[src/rtl/mem_arbiter.sv]
// Two-requester (fetch / load-store) arbiter in front of a single-port word RAM,
// with load/store formatting, fault detection and one memory-mapped LED register.
module mem_arbiter #(
    parameter int              XLEN            = 32,
    parameter int              ALEN            = 32,
    parameter int              LED_WIDTH       = 4,
    parameter int              RAM_MEMORY_SIZE = 1024,
    parameter logic [ALEN-1:0] MMIO_LED_ADDR   = ALEN'(32'hFFFF_FFF0),
    parameter int              RAM_WORDS       = RAM_MEMORY_SIZE
) (
    input  logic                         clk,
    input  logic                         rst_n,
    input  logic                         if_req_valid,
    output logic                         if_req_ready,
    input  logic [ALEN-1:0]              if_addr,
    output logic                         if_rsp_valid,
    output logic [XLEN-1:0]              if_rdata,
    input  logic                         ls_req_valid,
    output logic                         ls_req_ready,
    input  logic [ALEN-1:0]              ls_addr,
    input  logic                         ls_we,
    input  logic [2:0]                   ls_funct3,
    input  logic [XLEN-1:0]              ls_wdata,
    output logic                         ls_rsp_valid,
    output logic [XLEN-1:0]              ls_rdata,
    output logic                         ls_fault,
    output logic                         ram_en,
    output logic [3:0]                   ram_we,
    output logic [$clog2(RAM_WORDS)-1:0] ram_addr,
    output logic [XLEN-1:0]              ram_wdata,
    input  logic [XLEN-1:0]              ram_rdata,
    output logic [LED_WIDTH-1:0]         led_out
);

    localparam int AW = $clog2(RAM_WORDS);

    typedef enum logic [1:0] {
        S_IDLE  = 2'd0,
        S_ISSUE = 2'd1,
        S_WAIT  = 2'd2
    } state_t;

    state_t state, state_nxt;

    // Handshake: a request transfers on a rising edge where valid && ready.
    // Ready is only ever raised in IDLE, for at most one requester; after the
    // transfer the requester inputs are ignored until the response pulse.
    logic grant_if, grant_ls;
    logic acc_if, acc_ls;
    logic rr_ls;  // 1 = load/store wins the next tie

    always_comb begin
        state_nxt = state;
        grant_if  = 1'b0;
        grant_ls  = 1'b0;
        case (state)
            S_IDLE: begin
                grant_if = if_req_valid ? (!ls_req_valid || !rr_ls) : !ls_req_valid;
                grant_ls = ls_req_valid && !grant_if;
                if ((if_req_valid && grant_if) || (ls_req_valid && grant_ls))
                    state_nxt = S_ISSUE;
            end
            S_ISSUE: state_nxt = S_WAIT;
            S_WAIT:  state_nxt = S_IDLE;
            default: state_nxt = S_IDLE;
        endcase
    end

    assign if_req_ready = grant_if;
    assign ls_req_ready = grant_ls;
    assign acc_if       = if_req_valid && grant_if;
    assign acc_ls       = ls_req_valid && grant_ls;

    always_ff @(posedge clk or negedge rst_n) begin
        if (!rst_n) state <= S_IDLE;
        else        state <= state_nxt;
    end

    // Request decode, evaluated on the raw inputs at the acceptance edge.
    logic            if_mmio, ls_mmio, ls_bad;
    logic [3:0]      st_mask;
    logic [XLEN-1:0] st_data;

    assign if_mmio = (if_addr == MMIO_LED_ADDR);
    assign ls_mmio = (ls_addr == MMIO_LED_ADDR);

    always_comb begin
        ls_bad  = 1'b0;
        st_mask = 4'b1111;
        st_data = ls_wdata;
        case (ls_funct3)
            3'b000:  ls_bad = 1'b0;
            3'b001:  ls_bad = ls_addr[0];
            3'b010:  ls_bad = |ls_addr[1:0];
            3'b100:  ls_bad = ls_we;
            3'b101:  ls_bad = ls_we || ls_addr[0];
            default: ls_bad = 1'b1;
        endcase
        case (ls_funct3[1:0])
            2'b00: begin
                st_mask = 4'b0001 << ls_addr[1:0];
                st_data = {4{ls_wdata[7:0]}};
            end
            2'b01: begin
                st_mask = ls_addr[1] ? 4'b1100 : 4'b0011;
                st_data = {2{ls_wdata[15:0]}};
            end
            default: begin
                st_mask = 4'b1111;
                st_data = ls_wdata;
            end
        endcase
    end

    // Captured transaction context
    logic                 r_is_ls, r_we, r_fault, r_mmio;
    logic [2:0]           r_funct3;
    logic [1:0]           r_off;
    logic [LED_WIDTH-1:0] r_led_wdata;

    // Load formatting from the word the RAM returns during WAIT.
    logic [XLEN-1:0] shifted, load_data;

    always_comb begin
        shifted   = ram_rdata >> {r_off, 3'b000};
        load_data = ram_rdata;
        case (r_funct3)
            3'b000:  load_data = {{(XLEN-8){shifted[7]}}, shifted[7:0]};
            3'b100:  load_data = {{(XLEN-8){1'b0}}, shifted[7:0]};
            3'b001:  load_data = {{(XLEN-16){shifted[15]}}, shifted[15:0]};
            3'b101:  load_data = {{(XLEN-16){1'b0}}, shifted[15:0]};
            default: load_data = ram_rdata;
        endcase
    end

    always_ff @(posedge clk or negedge rst_n) begin
        if (!rst_n) begin
            rr_ls        <= 1'b0;
            r_is_ls      <= 1'b0;
            r_we         <= 1'b0;
            r_fault      <= 1'b0;
            r_mmio       <= 1'b0;
            r_funct3     <= 3'b000;
            r_off        <= 2'b00;
            r_led_wdata  <= '0;
            ram_en       <= 1'b0;
            ram_we       <= 4'b0000;
            ram_addr     <= '0;
            ram_wdata    <= '0;
            led_out      <= '0;
            if_rsp_valid <= 1'b0;
            if_rdata     <= '0;
            ls_rsp_valid <= 1'b0;
            ls_rdata     <= '0;
            ls_fault     <= 1'b0;
        end else begin
            ram_en       <= 1'b0;
            ram_we       <= 4'b0000;
            if_rsp_valid <= 1'b0;
            ls_rsp_valid <= 1'b0;
            ls_fault     <= 1'b0;

            if (acc_if) begin
                r_is_ls  <= 1'b0;
                r_we     <= 1'b0;
                r_fault  <= 1'b0;
                r_mmio   <= if_mmio;
                ram_en   <= !if_mmio;
                ram_addr <= if_addr[AW+1:2];
                rr_ls    <= 1'b1;
            end else if (acc_ls) begin
                r_is_ls     <= 1'b1;
                r_we        <= ls_we;
                r_fault     <= ls_bad;
                r_mmio      <= ls_mmio;
                r_funct3    <= ls_funct3;
                r_off       <= ls_addr[1:0];
                r_led_wdata <= ls_wdata[LED_WIDTH-1:0];
                ram_en      <= !ls_bad && !ls_mmio;
                ram_addr    <= ls_addr[AW+1:2];
                if (ls_we && !ls_bad && !ls_mmio) begin
                    ram_we    <= st_mask;
                    ram_wdata <= st_data;
                end
                rr_ls       <= 1'b0;
            end

            if (state == S_ISSUE && r_is_ls && r_mmio && r_we && !r_fault)
                led_out <= r_led_wdata;

            if (state == S_WAIT) begin
                if (!r_is_ls) begin
                    if_rsp_valid <= 1'b1;
                    if_rdata     <= r_mmio ? '0 : ram_rdata;
                end else begin
                    ls_rsp_valid <= 1'b1;
                    ls_fault     <= r_fault;
                    if (r_fault || r_we)
                        ls_rdata <= '0;
                    else if (r_mmio)
                        ls_rdata <= {{(XLEN-LED_WIDTH){1'b0}}, led_out};
                    else
                        ls_rdata <= load_data;
                end
            end
        end
    end

endmodule

[config.mk]
export PLATFORM = ihp-sg13g2
export DESIGN_NAME = mem_arbiter
export DESIGN_NICKNAME = d
export VERILOG_FILES = /design/src/rtl/mem_arbiter.sv
export SDC_FILE = /design/constraint.sdc
export NUM_CORES = 1
export LEC_CHECK = 0
export ABC_AREA = 1
export BUFFER_PORTS_ARGS = -buffer_cell sg13g2_buf_2
export CORE_MARGIN = 24
export CORE_UTILIZATION = 56
export CTS_BUF_LIST = sg13g2_buf_16
export DETAILED_ROUTE_END_ITERATION = 10
export GPL_TIMING_DRIVEN = 0
export PLACE_DENSITY = 0.95
export SYNTH_ARGS = -nofsm -noshare
export SYNTH_HDL_FRONTEND = slang
export SYNTH_SLANG_ARGS = --single-unit
[constraint.sdc]
create_clock -name clk -period 2.2 [get_ports clk]
set_input_delay 0.22 -clock clk [delete_from_list [all_inputs] [get_ports clk]]
set_output_delay 0.22 -clock clk [all_outputs]
set_load 0.03 [all_outputs]
==> flow_metrics.env, run 1 <==
export IMPL_run_status="finished, violations left"
export IMPL_violations_in_the_final_reports="max-fanout violations"
export IMPL_drt_first_pass_iters=5
export IMPL_drt_metal2_wl_mm=18.76
export IMPL_antennaDiodeCount=0
export IMPL_cp_slowest_cell="buf_1"
export IMPL_clock_skew_ps=7.537
export IMPL_finalWorstPathRequiredPeriod_ps=1741
export IMPL_number_of_global_route_vias_before_repair=7746
export IMPL_num_nets_final=1378
export IMPL_yosys_cell_types_count=26
export IMPL_clkTransAtPathRegs_ps=20
export IMPL_routed_top_layer="Metal5"
export IMPL_unrepaired_setup_endpoints_after_global_routing="false"
export IMPL_synthesis_area_per_instance_sq_um=14.83
export IMPL_post_cts_resize_count=0
export IMPL_finish_instance_area_sq_um=17940
export IMPL_syn_to_final_growth_pct=39.19
export IMPL_worst_hold_path_type="primary input to flip-flop"
export IMPL_tritoncts_num_buffers=49
export IMPL_tapcell_cnt=0
export IMPL_wl_metal3_mm=18.01
export IMPL_drv_max_cap_violation_count=0
export IMPL_placement_io_buffers=252
export IMPL_die_w_microns=199.7
export IMPL_row_count=39
export IMPL_post_dp_hpwl_mm=29.70
export IMPL_total_track_usage=0.1337
export IMPL_setup_worst_path_class="primary input to flip-flop"
export IMPL_fp_dieH_microns=199.7
export IMPL_core_area_sq_um=22360
export IMPL_numClockSinks=134
export IMPL_end_kind="flip-flop"
export IMPL_synth_warnings=1
export IMPL_grt_first_pass_wirelength_mm=59.16
export IMPL_ir_drop_mv=26.33
export IMPL_achievable_frequency_ghz=0.5745
export IMPL_cts_htree_levels=5
export IMPL_final_setup_viol_count=0
export IMPL_floorplan_initialDensity=0.5763
export IMPL_grt_overflow_total=0
export IMPL_postRouteAntennaNets=0
export IMPL_cts_repair_timing_setup_buffer_count=0
export IMPL_viasPerCell=6.395
export IMPL_total_via_count_after_detailed_routing=7968
export IMPL_antenna_found_initial=0
export IMPL_cp_required_ps=2360
export IMPL_fp_dieArea_sq_um=39880
export IMPL_top_fanout_value_on_the_critical_path=8
export IMPL_place_congestion=0.6185
export IMPL_drv_fanout=1
export IMPL_final_max_slew_viol_count=0
export IMPL_synthesized_area_sq_um=12890
export IMPL_crit_arrival_ps=1900
export IMPL_routed_wirelength_mm=40.61
export IMPL_power_per_cell_area_nw_per_um2=738.9
export IMPL_clk_insertion_delay_late_ps=290
export IMPL_worstPathCellList="buf_2 > nor2_1 > nor2b_1 > nand2_1 > nor2_1 > nand2_1 > buf_2 > nand3_1 > buf_8 > buf_1 > buf_8 > buf_1 > nand2_2 > nand2_2"
export IMPL_cts_root_buf="buf_16"
export IMPL_leakage_nw=462.1
export IMPL_route_metal4_wl_mm=3.698
export IMPL_syn_num_nets=1005
export IMPL_holdBufCountCts=0
export IMPL_startpoint_type="primary input"
export IMPL_remaining_drc_errors=0
export IMPL_finalSetupTns_ps=0
export IMPL_final_core_utilization=0.8021
export IMPL_finalHoldWorstSlack_ps=123.0
export IMPL_detail_route_wl_per_cell_microns=32.59
export IMPL_pin_count_of_the_biggest_net_entering_global_routing=17
export IMPL_cells_after_synthesis=869
export IMPL_cts_path_max_buffers=3
export IMPL_category_of_cells_accounting_for_the_largest_share_of_critical_path_delay="buffers and inverters"
export IMPL_min_period_over_period=0.7913
export IMPL_critical_path_buf_inv_count=6
export IMPL_tritoncts="built"
export IMPL_max_slew_margin=0.8564
export IMPL_place_area_sq_um=15680
export IMPL_timing_worst_slew_pin_value_ps=360.1
export IMPL_ratio_of_cells_with_drive_above_1_in_the_final_layout=0.3090
export IMPL_hold_viol=0
export IMPL_critical_path_max_stage_delay_ps=260
export IMPL_starting_drt_drc_count=752
export IMPL_ys_ff_latch=134
export IMPL_ioPinCount=256
export IMPL_seq_area_frac_synth=0.5095
-- kinds of logic after synthesis --
group / Yosys count / share of synthesized area
simple gates: 464 / 0.2988
compound gates: 119 / 0.08796
buf+inv: 144 / 0.09251
flops: 134 / 0.5095
mux: 8 / 0.01126
-- cells in the final DEF, fill, tap and decap left out, types with 6 or more instances in the layout --
cell type	synthesis	final
a21oi_1	12	12
mux2_1	8	8
nand2_1	250	250
nor3_1	6	6
buf_8	10	10
nand2_2	37	37
buf_2	14	266
nand2b_1	10	10
inv_1	81	87
nor2_1	35	35
nand3_1	80	80
buf_16	2	51
o21ai_1	87	87
dfrbpq_1	134	134
nand4_1	35	35
buf_1	27	97
a22oi_1	15	15
-- registers in the layout, summed over array words and instances, names as in the netlist --
name	flops
r_is_ls	1
rr_ls	1
ram_addr	10
ram_en	1
ram_we	4
ls_fault	1
r_we	1
ls_rsp_valid	1
r_fault	1
state	2
r_funct3	3
r_mmio	1
if_rdata	32
r_off	2
ram_wdata	32
r_led_wdata	4
led_out	4
ls_rdata	32
if_rsp_valid	1
-- per-layer routing --
| layer | track usage | vias up |
|---|---|---|
| Metal1 | - | 3683 |
| Metal2 | 0.3254 | 3668 |
| Metal3 | 0.2086 | 593 |
| Metal4 | 0.01532 | 24 |
| Metal5 | 0 | - |
-- cells in the mapped netlist, drive strengths merged --
library cell	number	area, sq um
inv	88	499.0
nor2b	3	27.22
buf	56	693.1
a221oi	1	14.52
o21ai	87	789.3
nand2b	10	90.72
dfrbpq	134	6564
nor3	8	87.09
mux2	8	145.2
nand3b	1	12.70
a21oi	16	166.9
nor2	40	308.4
a22oi	15	162.7
nand2	287	2217
nand4	35	381.0
nand3	80	725.8
-- stage by stage --
stage          std cells  setup WS [ps]  total power, mW
2_1_floorplan        869           1070            7.289
3_3_place_gp        1121          125.8            8.545
3_5_place_dp        1191          347.4            8.773
4_1_cts             1246          467.3            13.24
5_1_grt             1246          360.6            13.73
6_report            1246          459.2            13.25
-- power by group --
group	switching, mW	total (mW)	internal, mW
Combinational	2.47	3.78	1.30
Clock	1.12	4.35	3.23
Sequential	0.398	5.12	4.73
-- cell type report --
type | instances | area [sq um]
flip-flops and latches | 134 | 6565
multi-input cells | 591 | 5129
fillers | 797 | 4425
repair buffers | 322 | 2794
clock buffers | 49 | 2223
plain buffers | 56 | 693.1
inverters | 88 | 499.0
clock inverters | 6 | 32.66
-- worst register-to-register path, stage by stage, from the launching register on --
cell and delay [ps]:
dfrbpq_1 180, inv_2 50, nand2_2 40, nand2_2 50, nor2_2 60, buf_8 90
nand2_2 50, nor2_2 60, buf_8 90, nand3_1 120, buf_8 110, buf_1 220
buf_8 150, buf_1 200, nand2_2 70, nand2_2 60
-- final timing paths --
path,start,slack (ps),depth (start not counted),to
worst max-delay path,ls_addr[2],460,14,ram_wdata[27]$_DFFE_PN0P_
worst min-delay path,ram_rdata[5],120,3,if_rdata[5]$_DFFE_PN0P_
worst max register to register,rr_ls$_DFFE_PN0P_,460,15,ram_wdata[29]$_DFFE_PN0P_
worst min register to register,ram_wdata[19]$_DFFE_PN0P_,280,2,ram_wdata[19]$_DFFE_PN0P_
max in group asynchronous,rst_n,1190,5,ram_wdata[7]$_DFFE_PN0P_
min in group asynchronous,rst_n,490,3,ls_rdata[19]$_DFFE_PN0P_
No activity file was read; power rests on OpenSTA's default activity.
==> run 2, diff against run 1 <==
==> config.mk (replaced) <==
export PLATFORM = ihp-sg13g2
export DESIGN_NAME = mem_arbiter
export DESIGN_NICKNAME = d
export VERILOG_FILES = /design/src/rtl/mem_arbiter.sv
export SDC_FILE = /design/constraint.sdc
export NUM_CORES = 1
export LEC_CHECK = 0
export ABC_AREA = 0
export BUFFER_PORTS_ARGS = -buffer_cell sg13g2_buf_2
export CORE_MARGIN = 24
export CORE_UTILIZATION = 51
export CTS_BUF_LIST = sg13g2_buf_16
export DETAILED_ROUTE_END_ITERATION = 10
export GPL_TIMING_DRIVEN = 0
export PLACE_DENSITY = 0.89
export SYNTH_ARGS = -nofsm -noshare
export SYNTH_HDL_FRONTEND = slang
export SYNTH_SLANG_ARGS = --single-unit
==> constraint.sdc (replaced) <==
create_clock -name clk -period 1.7 [get_ports clk]
set_input_delay 0.17 -clock clk [delete_from_list [all_inputs] [get_ports clk]]
set_output_delay 0.17 -clock clk [all_outputs]
set_load 0.03 [all_outputs]
==> flow_metrics.env, run 2 <==
export IMPL_finalWorstPathRequiredPeriod_ps=1613
export IMPL_finalSetupTns_ps=0
export IMPL_drv_max_cap_violation_count=0
export IMPL_achievable_frequency_ghz=0.6200
export IMPL_synthMuxAreaShare=0.1045
export IMPL_crit_arrival_ps=1770
export IMPL_row_count=39
export IMPL_antennaDiodeCount=0
export IMPL_layoutNonFillerInstCount=1003
export IMPL_floorplan_initialDensity=0.5271
export IMPL_run_status="finished, violations left"
export IMPL_tapcell_cnt=0
export IMPL_viasPerCell=6.313
export IMPL_reg_top3="if_rdata: 32 flops, ls_rdata: 32 flops, ram_wdata: 32 flops"
export IMPL_yosys_cell_types_count=32
export IMPL_remaining_drc_errors=0
export IMPL_setup_worst_path_class="flip-flop to flip-flop"
export IMPL_worstPathCellList="buf_8 > buf_1 > inv_1 > buf_1 > a22oi_1 > o21ai_1 > nand3_1 > buf_2 > buf_4 > buf_1 > nand2_1"
export IMPL_clock_skew_ps=12.85
export IMPL_rrSetupSlack_ps=90
export IMPL_clk_insertion_delay_late_ps=290
export IMPL_hold_viol=0
export IMPL_ratio_of_cells_with_drive_above_1_in_the_final_layout=0.3340
export IMPL_ys_ff_latch=134
export IMPL_timing_worst_slew_pin_value_ps=286.3
export IMPL_antenna_found_initial=0
export IMPL_yosys_cell_count_top_type="dfrbpq_1"
export IMPL_placement_io_buffers=253
export IMPL_layout_commonest_cell="buf_2"
export IMPL_worst_hold_path_type="primary input to flip-flop"
export IMPL_synth_simple_gate_area_frac=0.1476
export IMPL_wl_metal3_mm=17.06
export IMPL_cp_required_ps=1860
export IMPL_critical_path_max_stage_delay_ps=200
export IMPL_die_w_microns=200.3
export IMPL_drt_first_pass_iters=4
export IMPL_detail_route_wl_per_cell_microns=35.18
export IMPL_critical_path_top_cell_by_count="buf_1"
export IMPL_tritoncts_num_buffers=49
export IMPL_syn_to_final_growth_pct=42.40
export IMPL_crit_reg2reg_capture="ls_rdata[22]$_DFFE_PN0P_"
export IMPL_cell_types_with_the_largest_area_share_after_synthesis="dfrbpq_1 (56%), mux2_1 (10%), o21ai_1 (5.1%)"
export IMPL_synth_warnings=1
export IMPL_grt_overflow_total=0
export IMPL_fp_dieArea_sq_um=40110
export IMPL_power_per_cell_area_nw_per_um2=1008
export IMPL_route_metal4_wl_mm=1.689
export IMPL_post_route_worst_setup_slack_ps=87.16
export IMPL_tritoncts="built"
export IMPL_holdBufCountCts=0
export IMPL_critical_path_buf_inv_count=7
export IMPL_synthesis_area_per_instance_sq_um=18.71
export IMPL_synth_comb_area_leader="simple AND/OR/NAND/NOR gates"
export IMPL_register_area_sq_um=6565
export IMPL_ioPinCount=256
export IMPL_end_kind="flip-flop"
export IMPL_preCtsSetupSlack_ps=-256.2
export IMPL_synthesized_area_sq_um=11820
export IMPL_max_slew_margin=0.8858
export IMPL_cts_path_max_buffers=3
export IMPL_total_via_count_after_detailed_routing=6332
export IMPL_synth_xor_area_frac=0
export IMPL_final_setup_viol_count=0
export IMPL_top_fanout_value_on_the_critical_path=8
export IMPL_min_period_over_period=0.9487
export IMPL_r2r_worst_path_cells=11
export IMPL_ir_drop_mv=12.40
export IMPL_synth_compound_gate_area_share=0.1325
export IMPL_most_common_layout_cells="buf_2 (266), dfrbpq_1 (134), buf_1 (83), nand2_1 (79)"
export IMPL_min_path_cells=3
export IMPL_num_nets_final=1135
export IMPL_drv_fanout=1
export IMPL_place_area_sq_um=14580
export IMPL_grtUsagemetal3=0.1925
export IMPL_final_max_slew_viol_count=0
export IMPL_place_congestion=0.6074
export IMPL_yosys_most_used_dff="dfrbpq_1"
export IMPL_worstSetupPathDepth=11
export IMPL_leakage_nw=525.9
export IMPL_numClockSinks=134
export IMPL_syn_num_nets=768
export IMPL_startpoint_type="flip-flop"
export IMPL_core_area_sq_um=22430
export IMPL_grt_first_pass_wirelength_mm=50.51
export IMPL_hold_path_endpoint="if_rdata[0]$_DFFE_PN0P_"
export IMPL_hp_start="ram_rdata[0]"
export IMPL_post_dp_hpwl_mm=27.28
export IMPL_fp_dieH_microns=200.3
export IMPL_fillCellCount=870
export IMPL_unrepaired_setup_endpoints_after_global_routing="false"
export IMPL_cts_root_buf="buf_16"
export IMPL_violations_in_the_final_reports="max-fanout violations"
export IMPL_cts_htree_levels=5
export IMPL_postRouteAntennaNets=0
export IMPL_finish_instance_area_sq_um=16840
export IMPL_cells_after_synthesis=632
export IMPL_gr_usage_metal4=0.006115
export IMPL_clkTransAtPathRegs_ps=20
export IMPL_dp_cells=948
export IMPL_total_power_mw=16.97
export IMPL_post_synth_most_frequent_cells="dfrbpq_1 (134), nand2_1 (79), mux2_1 (66), o21ai_1 (66), a22oi_1 (43)"
export IMPL_top_usage_layer="Metal2"
export IMPL_category_of_cells_accounting_for_the_largest_share_of_critical_path_delay="buffers and inverters"
export IMPL_groute_layer_metal2_usage=0.2682
export IMPL_number_of_global_route_vias_before_repair=6494
export IMPL_drt_metal2_wl_mm=16.47
export IMPL_worstReg2RegStart="r_off[1]$_DFFE_PN0P_"
export IMPL_multiInputGateArea_sq_um=4549
export IMPL_starting_drt_drc_count=387
export IMPL_synth_top_area_share=0.5552
export IMPL_total_track_usage=0.1146
export IMPL_seq_area_frac_synth=0.5552
export IMPL_routed_wirelength_mm=35.29
export IMPL_pin_count_of_the_biggest_net_entering_global_routing=17
export IMPL_yosys_area_top_type="dfrbpq_1"
export IMPL_cp_slowest_cell="buf_1"
## run 2: cell types whose count changed after synthesis, moves of 14 or more
cell / change
nand2_1: -171
nand3_1: -72
mux2_1: +58
inv_1: -54
nand2_2: -36
a22oi_1: +28
nand2b_1: +25
nand4_1: -21
o21ai_1: -21
nor2_1: -18
a21o_1: +14
## run 2: metal layers
metal / share of wire / vias up
Metal1: - / 3072
Metal2: 0.47 / 2990
Metal3: 0.48 / 264
Metal4: 0.048 / 6
Metal5: 0.0016 / -
## run 2: worst max path at each step
stage | end | slack [ps] | startpoint
after floorplan | ram_addr[1]$_DFFE_PN0P_ | 560 | state[0]$_DFFE_PN0P_
after global placement | if_rsp_valid$_DFF_PN0_ | -340 | rst_n
after detailed placement | ram_wdata[21]$_DFFE_PN0P_ | -260 | ls_addr[11]
after CTS | ram_wdata[21]$_DFFE_PN0P_ | 10 | ls_addr[11]
after global routing | ls_req_ready | 4 | state[0]$_DFFE_PN0P_
final | ls_rdata[22]$_DFFE_PN0P_ | 90 | r_off[1]$_DFFE_PN0P_
## run 2: repair_timing
item,CTS,global route
resized for setup,1,2
setup buffers,0,0
setup endpoints to repair,1,21
## run 2: tightest hold or removal path: cells and delay by family
kind	cells	cell delay (ps)
AO/OA/AOI/OAI	1	50
buffers and inverters	1	70
AND/OR/NAND/NOR	1	40
## run 2: cells by family (layout without fill, tap and decap cells)
kind of cell,Yosys count,after routing
AOI/OAI and AO/OA,152,152
buffers and inverters,75,446
DFF,134,134
muxes,67,67
and+or+nand+nor,204,204
## run 2: cell type report
type | instances | area share
Multi-Input combinational cell | 423 | 0.2702
Timing Repair Buffer | 316 | 0.1638
Sequential cell | 134 | 0.3899
Buffer | 46 | 0.03265
Inverter | 29 | 0.009591
Clock buffer | 49 | 0.1320
Clock inverter | 6 | 0.001940
## run 2: metrics by stage
step                  util  hold slack [ps]
detailed placement  0.6498            274.7
floorplan                -            248.7
CTS                 0.7505            47.10
global placement    0.6295            270.0
finish              0.7506            71.91
global route        0.7506            47.37
## run 2: power breakdown
group	switching [mW]	internal [mW]
Combinational	2.87	1.88
Sequential	0.489	6.12
Clock	1.44	4.18
==> run 3, diff against run 2 <==
--- a/config.mk
+++ b/config.mk
@@ -8,11 +8,11 @@
 export ABC_AREA = 0
 export BUFFER_PORTS_ARGS = -buffer_cell sg13g2_buf_2
 export CORE_MARGIN = 24
-export CORE_UTILIZATION = 51
+export CORE_UTILIZATION = 46
 export CTS_BUF_LIST = sg13g2_buf_16
 export DETAILED_ROUTE_END_ITERATION = 10
 export GPL_TIMING_DRIVEN = 0
-export PLACE_DENSITY = 0.89
+export PLACE_DENSITY = 0.82
 export SYNTH_ARGS = -nofsm -noshare
 export SYNTH_HDL_FRONTEND = slang
 export SYNTH_SLANG_ARGS = --single-unit
==> flow_metrics.env, run 3 (synthesis gave the netlist of run 2 again) <==
export IMPL_violations_in_the_final_reports="max-fanout violations"
export IMPL_row_count=41
export IMPL_numClockSinks=134
export IMPL_cts_root_buf="buf_16"
export IMPL_fillCellCount=1120
export IMPL_tritoncts_num_buffers=49
export IMPL_critical_path_top_cell_by_count="buf_1"
export IMPL_run_status="finished, violations left"
export IMPL_end_kind="flip-flop"
export IMPL_leakage_nw=664.5
export IMPL_timing_worst_slew_pin_value_ps=266.8
export IMPL_cp_slowest_cell="buf_1"
export IMPL_fp_dieArea_sq_um=43400
export IMPL_die_w_microns=208.3
export IMPL_layout_commonest_cell="buf_2"
export IMPL_final_setup_viol_count=0
export IMPL_tritoncts="built"
export IMPL_reg_top3="if_rdata: 32 flops, ls_rdata: 32 flops, ram_wdata: 32 flops"
export IMPL_grt_overflow_total=0
export IMPL_placement_io_buffers=253
export IMPL_place_congestion=0.6130
export IMPL_achievable_frequency_ghz=0.6222
export IMPL_dp_cells=947
export IMPL_cts_htree_levels=5
export IMPL_cts_repair_timing_setup_buffer_count=0
export IMPL_setup_worst_path_class="flip-flop to flip-flop"
export IMPL_pin_count_of_the_biggest_net_entering_global_routing=17
export IMPL_worstPathCellList="buf_8 > buf_1 > inv_1 > buf_1 > a22oi_1 > o21ai_1 > nand3_1 > buf_2 > buf_4 > buf_1 > nand2_1"
export IMPL_ir_drop_mv=62.38
export IMPL_cp_required_ps=1860
export IMPL_num_nets_final=1134
export IMPL_unrepaired_setup_endpoints_after_global_routing="false"
export IMPL_total_via_count_after_detailed_routing=6148
export IMPL_drv_fanout=1
export IMPL_category_of_cells_accounting_for_the_largest_share_of_critical_path_delay="buffers and inverters"
export IMPL_preCtsSetupSlack_ps=-266.7
export IMPL_cts_path_max_buffers=3
export IMPL_antenna_found_initial=0
export IMPL_fp_dieH_microns=208.3
export IMPL_startpoint_type="flip-flop"
export IMPL_syn_to_final_growth_pct=42.43
export IMPL_starting_drt_drc_count=395
export IMPL_finalWorstPathRequiredPeriod_ps=1607
export IMPL_remaining_drc_errors=0
export IMPL_layoutNonFillerInstCount=1002
export IMPL_total_track_usage=0.1047
export IMPL_most_common_layout_cells="buf_2 (264), dfrbpq_1 (134), buf_1 (82), nand2_1 (79)"
export IMPL_worst_hold_path_type="primary input to flip-flop"
export IMPL_final_max_slew_viol_count=0
export IMPL_critical_path_max_stage_delay_ps=210
export IMPL_clk_insertion_delay_late_ps=290
export IMPL_post_route_worst_setup_slack_ps=92.91
export IMPL_drv_max_cap_violation_count=0
export IMPL_post_dp_hpwl_mm=27.71
export IMPL_detail_route_wl_per_cell_microns=34.48
export IMPL_grt_first_pass_wirelength_mm=49.87
export IMPL_clock_skew_ps=17.56
export IMPL_drt_first_pass_iters=4
export IMPL_number_of_global_route_vias_before_repair=6450
export IMPL_min_period_over_period=0.9453
export IMPL_postRouteAntennaNets=0
export IMPL_routed_wirelength_mm=34.55
export IMPL_ioPinCount=256
export IMPL_critical_path_buf_inv_count=7
export IMPL_ratio_of_cells_with_drive_above_1_in_the_final_layout=0.3343
export IMPL_crit_arrival_ps=1760
export IMPL_floorplan_initialDensity=0.4759
export IMPL_hold_viol=0
export IMPL_tapcell_cnt=0
export IMPL_core_area_sq_um=24850
export IMPL_top_fanout_value_on_the_critical_path=8
export IMPL_antennaDiodeCount=0
export IMPL_viasPerCell=6.136
export IMPL_clkTransAtPathRegs_ps=20
export IMPL_power_per_cell_area_nw_per_um2=1003
export IMPL_max_slew_margin=0.8936
==> run 3: metrics by stage <==
stage          cell area, sq um  power (mW)  hold slack [ps]  setup TNS, ps    util
2_1_floorplan             11820       9.399            248.7              0       -
3_3_place_gp              14120       11.04            270.8         -39580  0.5683
6_report                  16840       16.89            68.13              0  0.6778
5_1_grt                   16840       17.52            34.83              0  0.6778
3_5_place_dp              14570       11.30            274.9          -5080  0.5864
4_1_cts                   16830       16.93            45.65              0  0.6772
==> run 3: worst paths after layout <==
path	startpoint	endpoint	slack (ps)	depth (start not counted)
max reg2reg	r_off[1]$_DFFE_PN0P_	ls_rdata[31]$_DFFE_PN0P_	90	11
min in group asynchronous	rst_n	if_rdata[9]$_DFFE_PN0P_	360	3
min reg2reg	if_rdata[15]$_DFFE_PN0P_	if_rdata[15]$_DFFE_PN0P_	280	2
max in group asynchronous	rst_n	ram_wdata[27]$_DFFE_PN0P_	480	6
max	r_off[1]$_DFFE_PN0P_	ls_rdata[31]$_DFFE_PN0P_	90	11
min	ram_rdata[2]	if_rdata[2]$_DFFE_PN0P_	70	3
==> run 3: tightest hold or removal path, stage by stage <==
cell,delay (ps)
buf_2,60
nand2b_1,40
o21ai_1,50
==> run 3: what timing repair did <==
| item | in CTS | in global routing |
|---|---|---|
| endpoints found under the setup margin | 1 | 21 |
| hold buffers | 0 | 0 |
| resized for setup | 1 | 4 |
| pin swaps | 0 | 0 |
| cloned | 0 | 0 |
==> run 3: where the power goes <==
part | switching, mW | internal (mW)
logic | 2.83 | 1.88
registers | 0.483 | 6.12
clock network | 1.40 | 4.18
==> run 3: final cells by class <==
type / count / area (sq um) / area share
sequential: 134 / 6565 / 0.3898
multi-input combinational: 423 / 4549 / 0.2701
timing repair buffer: 315 / 2762 / 0.1640
clock buffer: 49 / 2223 / 0.1320
buffer: 46 / 549.8 / 0.03264
inverter: 29 / 161.5 / 0.009588
clock inverter: 6 / 32.66 / 0.001939
==> run 3: per-layer routing <==
metal	GRT usage	routed length, microns
Metal2	0.2400	16560
Metal4	0.002774	1050
Metal3	0.1819	16760
Metal5	0	178
